### config.mk
export PLATFORM = asap7
export DESIGN_NAME = gpr_file_param
export DESIGN_NICKNAME = d
export VERILOG_FILES = /design/src/rtl/gpr_file_param.sv
export SDC_FILE = /design/constraint.sdc
export NUM_CORES = 2
export LEC_CHECK = 0
export ABC_AREA = 1
export BUFFER_PORTS_ARGS = -buffer_cell BUFx2_ASAP7_75t_R
export CAP_MARGIN = 15
export CORE_ASPECT_RATIO = 0.5
export CORE_MARGIN = 3
export CORE_UTILIZATION = 40
export CORNER = TC
export DETAILED_ROUTE_END_ITERATION = 10
export PLACE_DENSITY = 0.54
export SYNTH_ARGS = -nofsm -noshare
export SYNTH_HDL_FRONTEND = slang
export SYNTH_HIERARCHICAL = 1
export SYNTH_MINIMUM_KEEP_SIZE = 0
export SYNTH_SLANG_ARGS = --single-unit
### constraint.sdc
# times in ps, capacitances in fF
create_clock -name clk -period 7730 [get_ports clk]
set_clock_uncertainty 20 [all_clocks]
set_input_delay 1546 -clock clk [delete_from_list [all_inputs] [get_ports clk]]
set_output_delay 1546 -clock clk [all_outputs]
set_load 2 [all_outputs]
### src/rtl/gpr_file_param.sv
// gpr_file_param
//   General-purpose register file: one write port, two combinational read
//   ports, optional hardwired-zero entry 0, optional same-cycle write-to-read
//   forwarding, and a sequenced bulk-clear engine that zeroes one entry per
//   cycle.
// Ports
//   clk, rst                      clock, async active-high reset
//   reg_write_en/_wr_addr/_wr_data  write port (ignored while clr_busy)
//   reg_rd_addr_n / reg_rd_data_n   combinational read ports (n = 1, 2)
//   clr_req                       level request, sampled only in IDLE
//   clr_busy                      sweep in progress (exactly DEPTH cycles)
//   clr_done                      one-cycle pulse after the sweep

// Per-port read mux. Kept separate so every read port gets identical
// zero/bypass/array priority.
module gpr_file_param_rdport #(
  parameter int DATA_W   = 32,
  parameter int ADDR_W   = 5,
  parameter bit ZERO_REG = 1'b1,
  parameter bit BYPASS   = 1'b1
) (
  input  logic [ADDR_W-1:0]                  i_addr,
  input  logic [(2**ADDR_W)-1:0][DATA_W-1:0] i_regs,
  input  logic                               i_byp_vld,
  input  logic [ADDR_W-1:0]                  i_wr_addr,
  input  logic [DATA_W-1:0]                  i_wr_data,
  output logic [DATA_W-1:0]                  o_data
);
  logic w_byp_hit;
  logic w_zero_hit;

  assign w_byp_hit  = BYPASS && i_byp_vld && (i_wr_addr == i_addr);
  assign w_zero_hit = ZERO_REG && (i_addr == '0);

  // Zero entry wins over bypass, bypass wins over the stored value.
  always_comb begin
    o_data = i_regs[i_addr];
    if (w_byp_hit)  o_data = i_wr_data;
    if (w_zero_hit) o_data = '0;
  end
endmodule

module gpr_file_param #(
  parameter int DATA_W   = 32,
  parameter int ADDR_W   = 5,
  parameter bit ZERO_REG = 1'b1,
  parameter bit BYPASS   = 1'b1
) (
  input  logic              clk,
  input  logic              rst,
  input  logic              reg_write_en,
  input  logic [ADDR_W-1:0] reg_wr_addr,
  input  logic [DATA_W-1:0] reg_wr_data,
  input  logic [ADDR_W-1:0] reg_rd_addr_1,
  output logic [DATA_W-1:0] reg_rd_data_1,
  input  logic [ADDR_W-1:0] reg_rd_addr_2,
  output logic [DATA_W-1:0] reg_rd_data_2,
  input  logic              clr_req,
  output logic              clr_busy,
  output logic              clr_done
);
  localparam int DEPTH  = 2**ADDR_W;
  localparam int NUM_RD = 2;

  typedef enum logic [1:0] {S_IDLE, S_CLEAR, S_DONE} state_t;

  state_t                        r_state;
  state_t                        w_state_nxt;
  logic [ADDR_W-1:0]             r_idx;
  logic [DEPTH-1:0][DATA_W-1:0]  r_regs;

  logic                          w_busy;
  logic                          w_done;
  logic                          w_wr_ok;
  logic                          w_byp_vld;
  logic                          w_sweep_last;
  logic [NUM_RD-1:0][ADDR_W-1:0] w_rd_addr;
  logic [NUM_RD-1:0][DATA_W-1:0] w_rd_data;

  // ---------------------------------------------------------------- FSM
  always_ff @(posedge clk or posedge rst) begin
    if (rst) r_state <= S_IDLE;
    else     r_state <= w_state_nxt;
  end

  assign w_sweep_last = (r_idx == ADDR_W'(DEPTH-1));

  // Status outputs depend on the registered state only, so they carry no
  // combinational path from any input.
  always_comb begin
    w_state_nxt = r_state;
    w_busy      = 1'b0;
    w_done      = 1'b0;
    unique case (r_state)
      S_IDLE:  if (clr_req) w_state_nxt = S_CLEAR;
      S_CLEAR: begin
        w_busy = 1'b1;
        if (w_sweep_last) w_state_nxt = S_DONE;
      end
      // DONE always returns to IDLE; a still-high clr_req must be seen
      // again in IDLE before another sweep starts.
      S_DONE: begin
        w_done      = 1'b1;
        w_state_nxt = S_IDLE;
      end
      default: w_state_nxt = S_IDLE;
    endcase
  end

  assign clr_busy = w_busy;
  assign clr_done = w_done;

  // Sweep index: armed to 0 on entry, advances once per CLEAR cycle. The
  // increment past DEPTH-1 wraps harmlessly since the FSM leaves CLEAR there.
  always_ff @(posedge clk or posedge rst) begin
    if (rst)                                 r_idx <= '0;
    else if (r_state == S_IDLE && clr_req)   r_idx <= '0;
    else if (w_busy)                         r_idx <= r_idx + ADDR_W'(1);
  end

  // ---------------------------------------------------------------- array
  assign w_wr_ok   = reg_write_en && !w_busy &&
                     !(ZERO_REG && (reg_wr_addr == '0));
  // Forwarding follows the same busy gating as the write itself, so a read
  // never shows data that will not land.
  assign w_byp_vld = reg_write_en && !w_busy;

  always_ff @(posedge clk or posedge rst) begin
    if (rst)          r_regs <= '0;
    else if (w_busy)  r_regs[r_idx] <= '0;
    else if (w_wr_ok) r_regs[reg_wr_addr] <= reg_wr_data;
  end

  // ---------------------------------------------------------------- reads
  assign w_rd_addr[0] = reg_rd_addr_1;
  assign w_rd_addr[1] = reg_rd_addr_2;

  for (genvar g = 0; g < NUM_RD; g++) begin : g_rd
    gpr_file_param_rdport #(
      .DATA_W  (DATA_W),
      .ADDR_W  (ADDR_W),
      .ZERO_REG(ZERO_REG),
      .BYPASS  (BYPASS)
    ) u_rd (
      .i_addr   (w_rd_addr[g]),
      .i_regs   (r_regs),
      .i_byp_vld(w_byp_vld),
      .i_wr_addr(reg_wr_addr),
      .i_wr_data(reg_wr_data),
      .o_data   (w_rd_data[g])
    );
  end

  assign reg_rd_data_1 = w_rd_data[0];
  assign reg_rd_data_2 = w_rd_data[1];
endmodule

After elaboration in Yosys (flattened, before gate mapping)
Cells that the tools add are included.
{"block": "op_classes", "eq_ne": 7, "n_reduce_logical": 16, "bitwise": 2, "mux": 22, "n_lt_le_gt_ge": 6, "n_addsub": 1}
{"op": "1024-bit two-way mux", "n": 2}
{"op": "1024-bit AND", "n": 1}
{"op": "1024-bit bitwise mux", "n": 1}
{"op": "1024-bit NOT", "n": 1}
{"op": "32-bit binary-select mux with 5-bit select", "n": 2}
{"op": "32-bit demux with 5-bit select", "n": 2}
{"op": "32-bit two-way mux", "n": 8}
{"op": "5-bit by 6-bit < comparator with 1-bit output, second input constant", "n": 4}
{"op": "5-bit zero test", "n": 3}
{"op": "5-bit equality test", "n": 2}
{"op": "5-bit by 1-bit greater-or-equal comparator with 1-bit output, second input constant", "n": 2}
{"op": "5-bit two-way mux", "n": 2}
{"op": "1-bit logical AND", "n": 7}
{"op": "5-bit by 1-bit adder with 5-bit output, second input constant", "n": 1}
{"op": "5-bit equality test, second input constant", "n": 1}
{"op": "2-bit two-way mux", "n": 2}
{"op": "2-bit != test, second input constant", "n": 2}
{"op": "2-bit one-hot mux with 2 select lines", "n": 1}
{"op": "2-bit nonzero test", "n": 2}
{"op": "2-bit by 1-bit equality test with 1-bit output, second input constant", "n": 1}
{"op": "2-bit equality test, second input constant", "n": 1}
{"op": "1-bit zero test", "n": 2}
{"op": "2-bit zero test", "n": 1}
{"op": "1-bit two-way mux", "n": 2}
{"op": "2-bit AND reduction", "n": 1}
{"block": "totals", "wordCells": 88, "input_bits": 51, "reg_bits": 1031}

Depth between registers and ports, before layout
{"block": "logic_depth", "ltp_word": 7, "ltp_mapped": 12, "depth_no_buf": 9}

Cells and area by module
Netlist, hierarchy kept.
{"mod": "gpr_file_param", "seq_area_each_um2": 390.831, "area_per_inst_um2": 1153.540, "cells_each": 9243, "n_inst": 1}
{"mod": "gpr_file_param_rdport at g_rd[1].u_rd", "seq_area_each_um2": 0.000, "area_per_inst_um2": 234.607, "cells_each": 2442, "n_inst": 1}
{"mod": "gpr_file_param_rdport at g_rd[0].u_rd", "seq_area_each_um2": 0.000, "area_per_inst_um2": 226.267, "cells_each": 2320, "n_inst": 1}

Worst setup path before layout
No wires, ideal clock.
{"block": "synth_timing", "path_kind": "input to output", "start": "input port reg_write_en", "end": "output port reg_rd_data_1[22]", "n_path_buf": 2, "path_stages": 8, "required_time_ps": 6164.0, "path_slack_ps": 4385.0, "arrival_time_ps": 1779.0, "cell_sequence": "NAND2x1 -> BUFx2 -> INVx1 -> AND3x1 -> NAND2x1 -> BUFx2 -> OAI21x1 -> AOI21x1"}
{"block": "synth_between", "elab_chain_len": 4}
{"element": "start, declared", "line_no": "51", "source": "input logic reg_write_en,"}
{"element": "1-bit logical AND", "line_no": "126", "source": "assign w_byp_vld = reg_write_en && !w_busy;"}
{"element": "named net w_byp_vld", "line_no": "75", "source": "logic w_byp_vld;"}
{"element": "1-bit logical AND", "line_no": "32", "source": "assign w_byp_hit = BYPASS && i_byp_vld && (i_wr_addr == i_addr);"}
{"element": "32-bit two-way mux", "line_no": "38", "source": "if (w_byp_hit) o_data = i_wr_data;"}
{"element": "32-bit two-way mux", "line_no": "39", "source": "if (w_zero_hit) o_data = '0;"}
{"element": "end, declared", "line_no": "55", "source": "output logic [DATA_W-1:0] reg_rd_data_1,"}
The timed path passes the listed nets, and every way through them passes these cells.

Final worst setup path
{"block": "layout_timing", "start": "input port reg_rd_addr_2[0]", "end": "output port reg_rd_data_2[9]"}
{"block": "layout_between", "elab_chain_len": 4}
{"element": "start, declared", "line_no": "56", "source": "input logic [ADDR_W-1:0] reg_rd_addr_2,"}
{"element": "32-bit binary-select mux with 5-bit select or 5-bit equality test (tied branches)", "line_no": "37, 32"}
{"element": "32-bit two-way mux (not written as such) or 1-bit logical AND (tied branches)", "line_no": "37, 32"}
{"element": "32-bit two-way mux", "line_no": "38"}
{"element": "32-bit two-way mux (*)", "line_no": "39"}
{"element": "end, declared", "line_no": "57", "source": "output logic [DATA_W-1:0] reg_rd_data_2,"}
Every way passes the cells marked *; elsewhere a longest branch is shown, timed or not. The select of a mux whose other input is x is not followed.

==> impl_results.md <==
- Placed Cells: 14890
- Max-cap violations: 0
- Post-route cell area: 0.00166 mm²
- Worst-Margin Slew: 346 ps
- Initial Utilization: 40.4%
- Main flop type after synthesis: DFFASRHQNx1
- Setup TNS: 0 ps
- Resized cells post-CTS: 0
- Hold_buf cts: 0
- Ranking of synthesized cells by area: DFFASRHQNx1 24%, NAND2x1 21%, OAI21x1 14%
- Internal Power: 319 µW
- Final hold slack: 35.6 ps
- Number of fill cells: 20698
- Layout net count: 14425
- Port buffer count: 116
- Avg Synthesized Cell Area: 0.115 µm²
- Routability Congestion: 0.627
- Clock share of power: 21.1%
- Remaining Overflow, GRT: 0
- Post-synth top area cell: DFFASRHQNx1
- Period utilization: 50.0%
- Vias in the first global route: 107072
- Routed Antenna Nets: 0
- Synth top area share: 24.2%
- RSZ-0062 raised after global routing: no
- Worst Hold Class: register to register
- Pre-CTS setup slack: 3924 ps
- DRC viols: 0
- Largest net degree at the start of global routing: 126
- Worst r2r path cells: 11
- Top-count cell post-synth: NAND2x1
- Overall Global Routing Usage: 13.5%
- Core area: 0.00400 mm²
- Status: finished, violations left
- Antenna fix cells: 0
- Mapped cell area: 0.00161 mm²
- Area of placed instances: 0.00162 mm²
- Part of the power in registers: 20.1%
- Post-Syn Instances: 14005
- Die Ht: 50.9 µm
- CP Class: input pin to output pin
- F_max: 0.258 GHz
- Area of the multi-input gates: 0.00105 mm²
- Die ar.: 0.00488 mm²
- Clock sinks: 1031
- Failing checks: slew limit
- Number of synthesized register bits: 1031
- Routed WL: 57.3 mm
- Worst-path fanout max: 69
- Startpoint Class: input pin
- H-Tree Depth: 2
- TritonCTS clock tree: done
- # setup viols final: 0
- Clock Latency Late Sink: 111 ps
- Register area share after synthesis: 24.2%
- Tmin final: 3869 ps
- Tot Pwr: 749 µW
- CTS Buffer Depth: 3
- Postcts setup bufs: 0
- Clock Pin Slew Worst Setup and Hold Paths: 19 ps
- Switching share of total power: 57.2%
- Row count: 165
- Power Density: 452 mW/mm²
- Commonest cells post-synth: 3871 x NAND2x1, 1869 x OAI21x1, 1647 x INVx1
- Hold Violations, Final: 0
- # IOs: 117
- Slew headroom: -8.14%
- Storage cell area: 391 µm²
- Finished Layout Cells: 14999
- WP data arrival: 2303 ps
- DR vias/cell: 8.65
- Final Max Slew Viols: 79
- Hold depth: 1
- Die X: 95.8 µm
- Async SR Flop Fraction: 100%
- Syn. warnings: 34
- Hpwl dp: 37.0 mm
- Synth-to-Final Area Change: 2.67%
- First-pass GRT wire length: 78.1 mm
- Num CTS Buffers: 60
- DR WL/cell: 3.82 µm
- DR iter-0 viols: 1987
- Critical Path RT: 6164 ps
- Crit. End Element: output pin
- Pleak: 1240 nW
- Share of layout cells above drive strength 1: 10.7%
- Worst setup margin: 3861 ps
- Distinct cells, synth: 36
- Comb pwr share: 58.7%
- VDD IR max: 0.430 mV
- Vias: 129786
- DR pass1 iterations: 4
- Net switching power: 428 µW
- Final core utilization: 41.4%
- Clock root cell: BUFx24
-- cells by family after synthesis --
kind of cell	after synthesis	share of synthesized area, %
simple gates	6722	40.7
compound gates	3396	24.3
buf+inv	2845	10.6
flops	1031	24.2
xor+xnor	10	0.100
other cells	1	0.00271
-- layer usage --
metal	part of all wire [%]	wire (µm)	vias up	GRT usage, %
M1	-	-	43367	-
M3	48	27500	9580	27.3
M6	0.0035	2	6	0.00499
M5	3.0	1710	6	2.55
M2	36	20900	76216	32.0
M4	13	7180	611	3.57
M7	0.079	45	-	0.0912
-- cell type report --
type,count,share of cell area [%]
tie,1031,2.72
clock inverter,11,0.0774
sequential,1031,23.6
timing repair buffer,460,2.79
inverter,1662,4.44
tap,580,1.02
multi-input combinational,10128,63.4
clock buffer,96,1.93
-- power by group through the flow --
| stage | Clock (mW) | Sequential [mW] | Combinational [mW] |
|---|---|---|---|
| after floorplan | 0 | 0.153 | 0.355 |
| after global placement | 0 | 0.153 | 0.429 |
| after detailed placement | 0 | 0.153 | 0.433 |
| after CTS | 0.158 | 0.151 | 0.433 |
| after global routing | 0.163 | 0.152 | 0.451 |
| final | 0.158 | 0.151 | 0.440 |
-- flip-flops by register name, summed over array words and instances, names as in the netlist --
signal and flops:
r_idx 5, r_regs 1024, r_state 2
-- worst max-delay path, cell delays in order --
cell	delay [ps]
BUFx8	30
BUFx6f	63
BUFx3	106
BUFx3	113
BUFx3	104
OR2x2	51
NAND2x1	12
AOI21x1	19
NOR2x1	23
NAND3x1	22
NAND2x1	30
AOI21x1	23
BUFx2	31
-- path summary, 6_finish.rpt --
path / slack (ps) / endpoint / startpoint
max: 3861 / reg_rd_data_2[9] / reg_rd_addr_2[0]
min: 36 / r_regs[158] / r_regs[158]
max reg2reg: 6861 / r_regs[962] / r_state[1]
min reg2reg: 36 / r_regs[158] / r_regs[158]
max in group asynchronous: 5782 / r_regs[677] / rst
min in group asynchronous: 1428 / r_regs[892] / rst
-- cell usage in the layout (no fill, tap or decap), drive strengths merged, types with 10 or more instances in the layout --
| cell | count |
|---|---|
| DFFASRHQN | 1031 |
| INV | 1672 |
| NAND3 | 769 |
| OAI22 | 46 |
| AOI21 | 1160 |
| TIEHI | 1031 |
| BUF | 556 |
| OR3 | 149 |
| NAND2 | 3996 |
| XNOR2 | 10 |
| OA21 | 284 |
| OAI21 | 1869 |
| AND2 | 231 |
| NOR2 | 1202 |
| AO21 | 28 |
| NOR3 | 70 |
| OR2 | 296 |
Power figures use the tool's default switching activity.
